<file path="config.mk">
export PLATFORM = asap7
export DESIGN_NAME = uart_rx
export DESIGN_NICKNAME = d
export VERILOG_FILES = /design/src/rtl/uart_pkg.sv /design/src/rtl/uart_rx_baud_counter.sv /design/src/rtl/uart_rx.sv
export SDC_FILE = /design/constraint.sdc
export NUM_CORES = 1
export LEC_CHECK = 0
export BUFFER_PORTS_ARGS = -buffer_cell BUFx2_ASAP7_75t_R
export CORE_ASPECT_RATIO = 2
export CORE_MARGIN = 3
export CORE_UTILIZATION = 30
export CORNER = TC
export CTS_BUF_LIST = BUFx8_ASAP7_75t_R
export DETAILED_ROUTE_END_ITERATION = 8
export GPL_TIMING_DRIVEN = 0
export HOLD_SLACK_MARGIN = 5.0
export PLACE_DENSITY = 0.58
export RECOVER_POWER = 100
export SLEW_MARGIN = 15
export SYNTH_ARGS = -nofsm -noshare
export SYNTH_HDL_FRONTEND = slang
export SYNTH_SLANG_ARGS = --single-unit
export TNS_END_PERCENT = 10
</file>
<file path="constraint.sdc">
# times in ps, capacitances in fF
create_clock -name clk -period 330 [get_ports clk]
set_clock_uncertainty 20 [all_clocks]
set_input_delay 33 -clock clk [delete_from_list [all_inputs] [get_ports clk]]
set_output_delay 33 -clock clk [all_outputs]
set_load 1 [all_outputs]
</file>
<file path="src/rtl/uart_pkg.sv">
// uart_pkg: receiver/transmitter shared state encoding and default link parameters
package uart_pkg;
  localparam int CLKS_PER_BIT = 1302;
  localparam int DATA_BITS = 8;
  typedef enum logic [2:0] {IDLE, START, DATA, STOP, BREAK} rx_state_t;
endpackage

</file>
<file path="src/rtl/uart_rx_baud_counter.sv">
// rx_baud_counter: free-running bit-period counter with half and full bit ticks, restartable by clear
module rx_baud_counter #(
  parameter int CLKS_PER_BIT = 1302
) (
  input  logic clk,
  input  logic reset,
  input  logic clear,
  output logic half_tick,
  output logic full_tick
);
  localparam int W = $clog2(CLKS_PER_BIT);
  localparam int HALF = CLKS_PER_BIT / 2;
  logic [W-1:0] cnt;
  assign full_tick = cnt == W'(CLKS_PER_BIT - 1);
  assign half_tick = cnt == W'(HALF - 1);
  always_ff @(posedge clk)
    cnt <= (!reset || clear || full_tick) ? '0 : cnt + 1'b1;
endmodule

</file>
<file path="src/rtl/uart_rx.sv">
// uart_rx: 8N1 receiver that centre-samples a synchronised serial line and strobes good bytes or framing errors
module uart_rx #(
  parameter int CLKS_PER_BIT = uart_pkg::CLKS_PER_BIT,
  parameter int DATA_BITS = uart_pkg::DATA_BITS
) (
  input  logic                 clk,
  input  logic                 reset,
  input  logic                 rx_in,
  output logic [DATA_BITS-1:0] rx_data,
  output logic                 rx_valid,
  output logic                 rx_frame_err,
  output logic                 rx_busy
);
  import uart_pkg::*;
  localparam int IW = $clog2(DATA_BITS + 1);
  logic s1, rx_s, half_tick, full_tick, stop_tick;
  logic [IW-1:0] idx;
  logic [DATA_BITS-1:0] shreg;
  rx_state_t state, state_next;
  always_ff @(posedge clk)
    {s1, rx_s} <= !reset ? 2'b11 : {rx_in, s1};
  // restarting the counter on every state change aligns half/full ticks to the detected start edge
  rx_baud_counter #(.CLKS_PER_BIT(CLKS_PER_BIT)) u_baud (
    .clk(clk),
    .reset(reset),
    .clear(state_next != state),
    .half_tick(half_tick),
    .full_tick(full_tick)
  );
  always_ff @(posedge clk)
    state <= !reset ? IDLE : state_next;
  always_comb begin
    state_next = state;
    case (state)
      IDLE:  state_next = rx_s ? IDLE : START;
      START: if (half_tick) state_next = rx_s ? IDLE : DATA;
      DATA:  if (full_tick && idx == IW'(DATA_BITS - 1)) state_next = STOP;
      STOP:  if (full_tick) state_next = rx_s ? IDLE : BREAK;
      BREAK: if (rx_s) state_next = IDLE;
      default: state_next = IDLE;
    endcase
  end
  assign stop_tick = state == STOP && full_tick;
  assign rx_busy = state != IDLE;
  // LSB arrives first, so shifting in from the top leaves bit i at position i after the last sample
  always_ff @(posedge clk) begin
    if (!reset) begin
      idx          <= '0;
      shreg        <= '0;
      rx_data      <= '0;
      rx_valid     <= 1'b0;
      rx_frame_err <= 1'b0;
    end else begin
      idx          <= state != DATA ? '0 : full_tick ? idx + 1'b1 : idx;
      shreg        <= (state == DATA && full_tick) ? {rx_s, shreg[DATA_BITS-1:1]} : shreg;
      rx_data      <= (stop_tick && rx_s) ? shreg : rx_data;
      rx_valid     <= stop_tick && rx_s;
      rx_frame_err <= stop_tick && !rx_s;
    end
  end
endmodule

</file>
==> results of run 1 <==
[registers in the layout, indices dropped and copies added (netlist names)]
name and cells:
u_baud.cnt 11, state 3, shreg 8, s1 1, idx 4, rx_data 8
rx_s 1, rx_valid 1, rx_frame_err 1
[routing by layer]
layer	GRT usage	vias to the layer above	share of wire
M1	-	705	-
M2	0.0419	873	0.35
M3	0.0586	61	0.56
M4	0.00838	13	0.046
M5	0.0119	0	0.042
M6	0	0	0
M7	0	-	0
[tightest hold or removal path, stage by stage]
cell and delay, ps:
BUFx2 15, BUFx2 17, BUFx2 17, INVx1 7
NAND2x1 7
[power groups by stage]
stage	Clock (mW)	Sequential [mW]	Combinational, mW
after floorplan	0	0.145	0.0103
after global placement	0	0.145	0.0125
after detailed placement	0	0.145	0.0125
after CTS	0.101	0.141	0.0129
after global routing	0.105	0.141	0.0135
final	0.0986	0.141	0.0128
[cells by family after synthesis]
family	after synthesis	share of synthesized area
and+or+nand+nor	79	0.295
buffers and inverters	41	0.0939
DFF	38	0.422
AOI/OAI and AO/OA	26	0.121
xor gates and xnor gates	11	0.0678
[Yosys cell counts, types with 2 or more instances]
master and count:
OR5x1 4, BUFx6f 2, OA211x2 16, INVx1 30, OR2x2 4, XNOR2x2 5, DFFHQNx1 38, OA21x2 3
AND2x2 5, OA31x2 2, AND3x1 17, NAND2x1 21, BUFx2 5, OAI21x1 2, XOR2x2 5, OR4x1 5
BUFx3 2, OR3x1 6, AND4x1 10
[placed cells by master (no fill, tap or decap), types with 2 or more instances in the layout]
cell	instances
OA31x2	2
BUFx2	21
OR5x1	4
XNOR2x2	5
NAND2x1	21
XOR2x2	5
OAI21x1	2
OR4x1	5
INVx1	31
BUFx6f	2
AND4x1	10
DFFHQNx1	38
INVx2	2
BUFx8	5
OR2x2	4
AND3x1	17
AND2x2	5
OR3x1	6
OA211x2	16
OA21x2	3
[how the worst min path moves through the flow]
stage	from	end	slack, ps
after global routing	rx_in	s1	17
after CTS	rx_in	s1	14
after detailed placement	s1	rx_s	27
after floorplan	rx_in	s1	14
final	rx_in	s1	16
after global placement	s1	rx_s	26
[through the flow]
| stage | hold slack [ps] | total power [mW] | util | instances |
|---|---|---|---|---|
| 5_1_grt | 16.5 | 0.259 | 0.367 | 313 |
| 3_5_place_dp | 26.5 | 0.158 | 0.354 | 304 |
| 3_3_place_gp | 26.2 | 0.158 | 0.354 | 304 |
| 6_report | 15.7 | 0.252 | 0.367 | 313 |
| 2_1_floorplan | 14.3 | 0.155 | - | 195 |
| 4_1_cts | 14.4 | 0.255 | 0.367 | 313 |
[area by class of cell]
type,count,area (sq um),share of cell area
Inverter,31,1.36,0.0436
Sequential cell,38,11.1,0.356
Buffer,10,1.08,0.0347
Tap cell,96,2.80,0.0901
Timing Repair Buffer,15,1.09,0.0352
Clock buffer,5,0.875,0.0281
Multi-Input combinational cell,116,12.7,0.408
Clock inverter,2,0.117,0.00375
==> impl_metrics.env, run 1 <==
export IMPL_status="completed"
export IMPL_die_w_um=12.6
export IMPL_synth_ff_latch_count=38
export IMPL_r2r_setup_slack_ps=13
export IMPL_setup_viol=0
export IMPL_final_max_slew_viol_count=0
export IMPL_synthTopCellsByArea="DFFHQNx1, OA211x2, NAND2x1, AND3x1, INVx1"
export IMPL_crit_end="rx_data[5]"
export IMPL_fin_crit_sh=0.960
export IMPL_hold_depth=5
export IMPL_worstMarginPinSlew_ps=64.6
export IMPL_place_ws_ps=12.4
export IMPL_gp_congestion=0.498
export IMPL_dr_first_iter_drc_count=45
export IMPL_grt_usage=0.0251
export IMPL_io_buffers=13
export IMPL_dr_pass1_iters=2
export IMPL_finalCriticalPeriod_ps=317
export IMPL_timing_rr_end="rx_data[5]"
export IMPL_netlist_area_sq_um=26.2
export IMPL_crit_chain="AND4x2 > NAND2x2 > OR4x1 > BUFx2 > BUFx6f > NAND2x1 > OA211x2"
export IMPL_dieHeight_um=19.2
export IMPL_synth_top_area_share=0.422
export IMPL_wl_m2_um=164
export IMPL_cts_buffers_inserted=5
export IMPL_seq_area_frac_synth=0.422
export IMPL_synthToLayoutAreaGrowth_pct=18.5
export IMPL_grt_max_degree=12
export IMPL_initial_utilization=0.310
export IMPL_worst_path_max_delay_cell="DFFHQNx1"
export IMPL_hold_buffers=2
export IMPL_drc=0
export IMPL_overflow=0
export IMPL_drive_above_1_share=0.350
export IMPL_grt_pass1_vias=1702
export IMPL_clkTransAtPathRegs_ps=15
export IMPL_hold_viol_final=0
export IMPL_vias=1652
export IMPL_final_area_sq_um=31.1
export IMPL_die_area_sq_um=242
export IMPL_synth_async_reset_ratio=0
export IMPL_relSlewSlack=0.798
export IMPL_tns_ps=0
export IMPL_drt_wl_total_um=475
export IMPL_cts_buffer_depth=2
export IMPL_routed_via_density=5.28
export IMPL_coreArea_sq_um=84.7
export IMPL_drtAntennaViolNets=0
export IMPL_powerDensity_mw_per_mm2=8110
export IMPL_worstSetupPathType="reg2reg"
export IMPL_num_rows=48
export IMPL_max_freq_ghz=3.16
export IMPL_hold_class="in2reg"
export IMPL_power_frac_comb=0.051
export IMPL_insertion_delay_ps=48
export IMPL_cts_resized=0
export IMPL_endpoint_kind="flip-flop"
export IMPL_path_depth=7
export IMPL_ys_flop_type="DFFHQNx1"
export IMPL_worstRegToRegCells=7
export IMPL_dr_wl_m4_um=22
export IMPL_hpwl_um=381
export IMPL_worst_path_largest_cell_delay_ps=73
export IMPL_setup_slack_ps=13.3
export IMPL_wl_per_cell_um=1.52
export IMPL_io_pins=14
export IMPL_netSwitchingPower_uw=54.6
export IMPL_grt_pass1_wl_um=785
export IMPL_critPathBufInv=2
export IMPL_rsz0062_at_grt="false"
export IMPL_synthCells=195
export IMPL_r2r_start="u_baud.cnt[5]"
export IMPL_swShare=0.216
export IMPL_cp_data_required_time_ps=346
export IMPL_seq_power_share=0.558
export IMPL_p_clk_frac=0.391
export IMPL_p_int_uw=198
export IMPL_post_cts_repair_setup_buffers=0
export IMPL_diodes=0
export IMPL_wl_m3_um=267
export IMPL_cp_max_fo=10
export IMPL_cts_sinks=38
export IMPL_syn_area_per_cell_sq_um=0.135
export IMPL_arrival_ps=333
export IMPL_tritoncts="built"
export IMPL_startpoint="u_baud.cnt[5]"
export IMPL_h_tree_depth=2
export IMPL_synth_top_area_cell="DFFHQNx1"
export IMPL_ys_warnings_count=1
export IMPL_cellLeakagePower_nw=28.9
export IMPL_syn_nets=198
export IMPL_filler_cell_count=437
export IMPL_start_kind="flip-flop"
export IMPL_drv_cap=0
export IMPL_root_buffer="BUFx8"
export IMPL_placed_area_sq_um=30.0
export IMPL_path_delay_family="simple AND/OR/NAND/NOR gates"
export IMPL_synth_distinct_cells=32
export IMPL_nets=220
export IMPL_peakVddDrop_mv=2.30
(Power assumes the default switching activity.)
==> run 2: changes to the inputs <==
REMOVE_ABC_BUFFERS = 1   (was default)
==> run 2 against run 1 <==
  * Core utilization fell by 1.2 points
  * Critical endpoint is now shreg[1]
  * Die area did not move
  * Global-route usage fell by 0.062 points
  * Wire length fell by 2.5%
==> impl_metrics.env, run 2 (synthesis gave the netlist of run 1 again) <==
export IMPL_cellLeakagePower_nw=26.6
export IMPL_final_common_cell="DFFHQNx1"
export IMPL_coreArea_sq_um=84.7
export IMPL_powerDensity_mw_per_mm2=8330
export IMPL_largestRegisters="u_baud.cnt: 11 flops, rx_data: 8 flops, shreg: 8 flops"
export IMPL_grt_usage=0.0245
export IMPL_wl_m2_um=162
export IMPL_hold_class="in2reg"
export IMPL_wl_per_cell_um=1.53
export IMPL_worst_path_largest_cell_delay_ps=89
export IMPL_dr_wl_m4_um=22
export IMPL_fin_util=0.355
export IMPL_diodes=0
export IMPL_hold_viol_final=0
export IMPL_h_tree_depth=2
export IMPL_synthToLayoutAreaGrowth_pct=14.6
export IMPL_start_kind="flip-flop"
export IMPL_dieHeight_um=19.2
export IMPL_finalCriticalPeriod_ps=317
export IMPL_cts_buffer_depth=2
export IMPL_gp_congestion=0.501
export IMPL_worstSetupPathType="reg2reg"
export IMPL_insertion_delay_ps=47
export IMPL_relSlewSlack=0.713
export IMPL_die_area_sq_um=242
export IMPL_wl_m3_um=266
export IMPL_peakVddDrop_mv=1.90
export IMPL_rsz0062_at_grt="false"
export IMPL_nets=210
export IMPL_fin_crit_sh=0.960
export IMPL_max_freq_ghz=3.16
export IMPL_num_rows=48
export IMPL_grt_pass1_wl_um=766
export IMPL_endpoint_kind="flip-flop"
export IMPL_cts_buffers_inserted=5
export IMPL_hold_ws_ps=9.94
export IMPL_regMostFlops="u_baud.cnt"
export IMPL_cp_data_required_time_ps=346
export IMPL_cts_sinks=38
export IMPL_io_pins=14
export IMPL_initial_utilization=0.310
export IMPL_drv_cap=0
export IMPL_dr_first_iter_drc_count=27
export IMPL_grt_max_degree=29
export IMPL_routed_via_density=5.44
export IMPL_crit_chain="AND4x2 > NAND2x2 > OR5x2 > NAND2x1 > OA211x2"
export IMPL_hpwl_um=355
export IMPL_drt_wl_total_um=463
export IMPL_dr_pass1_iters=2
export IMPL_filler_cell_count=412
export IMPL_drtAntennaViolNets=0
export IMPL_drc=0
export IMPL_root_buffer="BUFx8"
export IMPL_setup_viol=0
export IMPL_vias=1647
export IMPL_arrival_ps=333
export IMPL_io_buffers=13
export IMPL_die_w_um=12.6
export IMPL_worstMarginPinSlew_ps=91.7
export IMPL_most_common_layout_cells="DFFHQNx1, INVx1, NAND2x1"
export IMPL_overflow=0
export IMPL_drive_above_1_share=0.333
export IMPL_clkTransAtPathRegs_ps=14
export IMPL_total_power_uw=250
export IMPL_largest_register_ffs=11
export IMPL_grt_pass1_vias=1590
export IMPL_tritoncts="built"
export IMPL_worst_path_max_delay_cell="OR5x2"
export IMPL_cp_max_fo=16
export IMPL_final_max_slew_viol_count=0
export IMPL_status="completed"
==> run 2: cell count changes in the layout (fill, tap and decap cells not counted), sizes merged <==
cell	previous run	this run
BUF	30	20
==> run 2: per-layer routing <==
metal,track usage,part of all wire
M3,0.0568,0.57
M6,0,0
M7,0,0
M5,0.00989,0.024
M2,0.0435,0.35
M4,0.00725,0.048
==> run 2: report_power, final <==
| group | switching [mW] | leakage [nW] | internal [mW] |
|---|---|---|---|
| clock network | 0.0449 | 1.30 | 0.0531 |
| logic | 0.00574 | 17.0 | 0.00472 |
| registers | 0.00313 | 8.33 | 0.139 |
| total | 0.0538 | 26.6 | 0.197 |
==> run 2: area by class of cell <==
class	count	area (sq um)	area share
clock buffers	5	0.875	0.0291
well taps	96	2.80	0.0932
clock inverters	2	0.117	0.00388
multi-input cells	116	12.7	0.423
repair buffers	15	1.09	0.0364
inverters	31	1.37	0.0456
flip-flops and latches	38	11.1	0.369
==> run 2: final timing paths <==
check | startpoint | to | slack [ps] | cells after the start
max | u_baud.cnt[1] | shreg[1] | 13 | 5
min | reset | s1 | 10 | 2
max reg2reg | u_baud.cnt[1] | shreg[1] | 13 | 5
min reg2reg | s1 | rx_s | 25 | 1
==> run 2: worst max-delay path, delay by kind of cell, from the launching register on <==
| family | cells | cell delay (ps) |
|---|---|---|
| AOI/OAI and AO/OA | 1 | 29 |
| and+or+nand+nor | 4 | 181 |
| DFF | 1 | 73 |
==> run 2: stage by stage <==
| step | TNS (ps) | setup WS [ps] | cells | cell area (sq um) |
|---|---|---|---|---|
| detailed placement | -75.8 | -10.2 | 294 | 28.9 |
| floorplan | 0 | 11.7 | 185 | 25.1 |
| global placement | -74.7 | -9.55 | 294 | 28.9 |
| finish | 0 | 13.2 | 303 | 30.0 |
| CTS | 0 | 3.80 | 303 | 30.0 |
| global route | 0 | 1.55 | 303 | 30.0 |
==> run 2: what timing repair did <==
| item | in CTS | in global routing |
|---|---|---|
| endpoints found under the setup margin | 8 | 8 |
| hold endpoints to repair | 1 | 0 |
| hold buffers | 2 | 0 |
| gates resized for setup | 1 | 1 |
| setup buffers | 0 | 0 |
==> run 3: changes to the inputs <==
ABC_AREA = 1   (was default)
PLACE_DENSITY = 0.57   (was 0.58)
==> run 3 against run 2 <==
  * Design area rose by 16%
  * Global-route usage rose by 0.071 points
  * Power up 3.0%
  * Flip-flop and latch count unchanged
  * Combinational power increased by 77%
  * Largest cell class unchanged
  * Maximum frequency down 0.62%
  * Non-clock buffer count rose by 7
  * Critical path type unchanged
  * Clock-buffer cell count stayed put
  * Hold slack got worse by 4.3 ps
  * Synthesized area rose by 13%
==> impl_metrics.env, run 3 <==
export IMPL_die_w_um=13.0
export IMPL_worst_path_max_delay_cell="DFFHQNx1"
export IMPL_worstSetupPathType="reg2reg"
export IMPL_drc=0
export IMPL_placed_area_sq_um=32.7
export IMPL_largestRegisters="u_baud.cnt: 11 flops, rx_data: 8 flops, shreg: 8 flops"
export IMPL_synth_top_area_share=0.374
export IMPL_timing_rr_end="rx_data[3]"
export IMPL_gp_congestion=0.491
export IMPL_overflow=0
export IMPL_crit_chain="INVx4 > NAND2x1 > NOR2x2 > NAND3x2 > INVx6 > AND2x4 > NAND2x2 > BUFx6f > AND2x2 > OA21x2"
export IMPL_drt_wl_total_um=504
export IMPL_relSlewSlack=0.598
export IMPL_dieHeight_um=20.1
export IMPL_drtAntennaViolNets=0
export IMPL_final_area_sq_um=34.8
export IMPL_fin_crit_sh=0.966
export IMPL_synthTopCellsByCount="DFFHQNx1, INVx1, NOR2x1"
export IMPL_grt_max_degree=20
export IMPL_synthCells=223
export IMPL_dr_wl_m4_um=17
export IMPL_diodes=0
export IMPL_setup_viol=0
export IMPL_finalCriticalPeriod_ps=319
export IMPL_status="completed"
export IMPL_endpoint_kind="flip-flop"
export IMPL_root_buffer="BUFx8"
export IMPL_drv_cap=0
export IMPL_crit_end="rx_data[3]"
export IMPL_worstRegToRegCells=10
export IMPL_hold_class="in2reg"
export IMPL_dr_first_iter_drc_count=32
export IMPL_r2r_start="u_baud.cnt[2]"
export IMPL_min_from="reset"
export IMPL_powerDensity_mw_per_mm2=7410
export IMPL_tritoncts="built"
export IMPL_start_kind="flip-flop"
export IMPL_synthToLayoutAreaGrowth_pct=17.5
export IMPL_path_depth=10
export IMPL_wl_per_cell_um=1.45
export IMPL_cts_buffers_inserted=5
export IMPL_startpoint="u_baud.cnt[2]"
export IMPL_cts_sinks=38
export IMPL_grt_pass1_wl_um=847
export IMPL_wl_m2_um=162
export IMPL_final_common_cell="DFFHQNx1"
export IMPL_seq_area_frac_synth=0.374
export IMPL_syn_area_per_cell_sq_um=0.133
export IMPL_synth_ff_latch_count=38
export IMPL_clkTransAtPathRegs_ps=15
export IMPL_wl_m3_um=311
export IMPL_cts_buffer_depth=2
export IMPL_final_max_slew_viol_count=0
export IMPL_synthTopCellsByArea="DFFHQNx1, NOR2x1, NAND2x1, XOR2x2, AOI21x1"
export IMPL_synth_most_common_cell="DFFHQNx1"
export IMPL_critPathBufInv=3
export IMPL_worst_path_largest_cell_delay_ps=68
export IMPL_drive_above_1_share=0.350
export IMPL_io_buffers=13
export IMPL_coreArea_sq_um=95.9
export IMPL_vias=1757
export IMPL_synth_top_area_cell="DFFHQNx1"
export IMPL_cellLeakagePower_nw=31.9
export IMPL_r2r_setup_slack_ps=11
export IMPL_netlist_area_sq_um=29.6
export IMPL_grt_usage=0.0252
export IMPL_hpwl_um=403
export IMPL_die_area_sq_um=261
export IMPL_grt_pass1_vias=1861
export IMPL_peakVddDrop_mv=2.30
export IMPL_io_pins=14
export IMPL_regMostFlops="u_baud.cnt"
export IMPL_ys_warnings_count=1
export IMPL_ys_flop_type="DFFHQNx1"
export IMPL_synth_distinct_cells=32
export IMPL_max_freq_ghz=3.14
export IMPL_tns_ps=0
export IMPL_cp_max_fo=12
export IMPL_worstMarginPinSlew_ps=129
export IMPL_num_rows=51
export IMPL_synth_async_reset_ratio=0
export IMPL_path_delay_family="simple AND/OR/NAND/NOR gates"
export IMPL_h_tree_depth=2
export IMPL_arrival_ps=336
export IMPL_initial_utilization=0.309
export IMPL_cp_data_required_time_ps=347
export IMPL_hold_viol_final=0
export IMPL_routed_via_density=5.05
export IMPL_nets=249
export IMPL_insertion_delay_ps=48
export IMPL_largest_register_ffs=11
export IMPL_dr_pass1_iters=3
export IMPL_rsz0062_at_grt="true"
export IMPL_most_common_layout_cells="DFFHQNx1, INVx1, NOR2x1"
-- run 3: cell types whose count changed after synthesis, moves of 6 or more --
cell and delta:
AOI21x1 +10, NOR3x1 +6, NOR2x1 +23, OR3x1 +7, OA21x2 +7, OA211x2 -14, AO21x1 +8, AND3x1 -11
-- run 3: worst min path at each step --
stage,endpoint,slack [ps],cells after the start
3_5_place_dp,rx_s,27,1
2_1_floorplan,rx_s,8,1
6_report,rx_s,6,2
4_1_cts,rx_s,6,2
5_1_grt,rx_s,8,2
3_3_place_gp,rx_s,27,1
-- run 3: area by class of cell --
cell class,instances,area [sq um]
timing repair buffer,22,1.94
tap,102,2.97
multi-input combinational,149,16.2
fill,495,61.1
clock inverter,2,0.117
inverter,30,1.56
sequential,38,11.1
clock buffer,5,0.875
-- run 3: timing repair --
action	in CTS	in global routing
hold buffers	2	0
setup buffers	1	6
pin swaps	7	3
endpoints found under the setup margin	19	18
gates resized for setup	5	1
hold endpoints to repair	1	0
-- run 3: routing by layer --
metal | share of wire | track usage | vias to the layer above
M1 | - | - | 766
M5 | 0.024 | 0.00903 | 0
M4 | 0.034 | 0.00788 | 13
M7 | 0 | 0 | -
M2 | 0.32 | 0.0398 | 939
M6 | 0 | 0 | 0
M3 | 0.62 | 0.0627 | 39
-- run 3: cell families (layout without fill, tap and decap cells) --
logic type,after synthesis,after routing,synth area share
compound gates,38,38,0.136
xor+xnor,9,9,0.0487
buf+inv,36,59,0.0787
flops,38,38,0.374
simple gates,102,102,0.363
-- run 3: power breakdown --
| group | switching, mW | internal, mW | total [mW] | leakage (nW) |
|---|---|---|---|---|
| clock network | 0.0458 | 0.0531 | 0.0989 | 1.30 |
| registers | 0.00162 | 0.139 | 0.140 | 8.49 |
| logic | 0.0114 | 0.00718 | 0.0186 | 22.1 |
| total | 0.0588 | 0.199 | 0.258 | 31.9 |
-- run 3: per-stage QoR --
| step | setup slack [ps] | instances | util | total power, mW | hold slack [ps] |
|---|---|---|---|---|---|
| 2_1_floorplan | -11.2 | 217 | - | 0.157 | 7.71 |
| 3_3_place_gp | -58.0 | 332 | 0.341 | 0.160 | 26.6 |
| 3_5_place_dp | -57.5 | 332 | 0.341 | 0.160 | 26.6 |
| 4_1_cts | -6.80 | 342 | 0.356 | 0.259 | 5.72 |
| 5_1_grt | -2.05 | 348 | 0.363 | 0.266 | 7.79 |
| 6_report | 11.2 | 348 | 0.363 | 0.258 | 5.64 |
-- run 3: worst register-to-register path, stage by stage, from the launching register on --
cell and delay, ps:
DFFHQNx1 68, INVx4 19, NAND2x1 21, NOR2x2 17
NAND3x2 33, INVx6 20, AND2x4 25, NAND2x2 13
BUFx6f 26, AND2x2 26, OA21x2 20
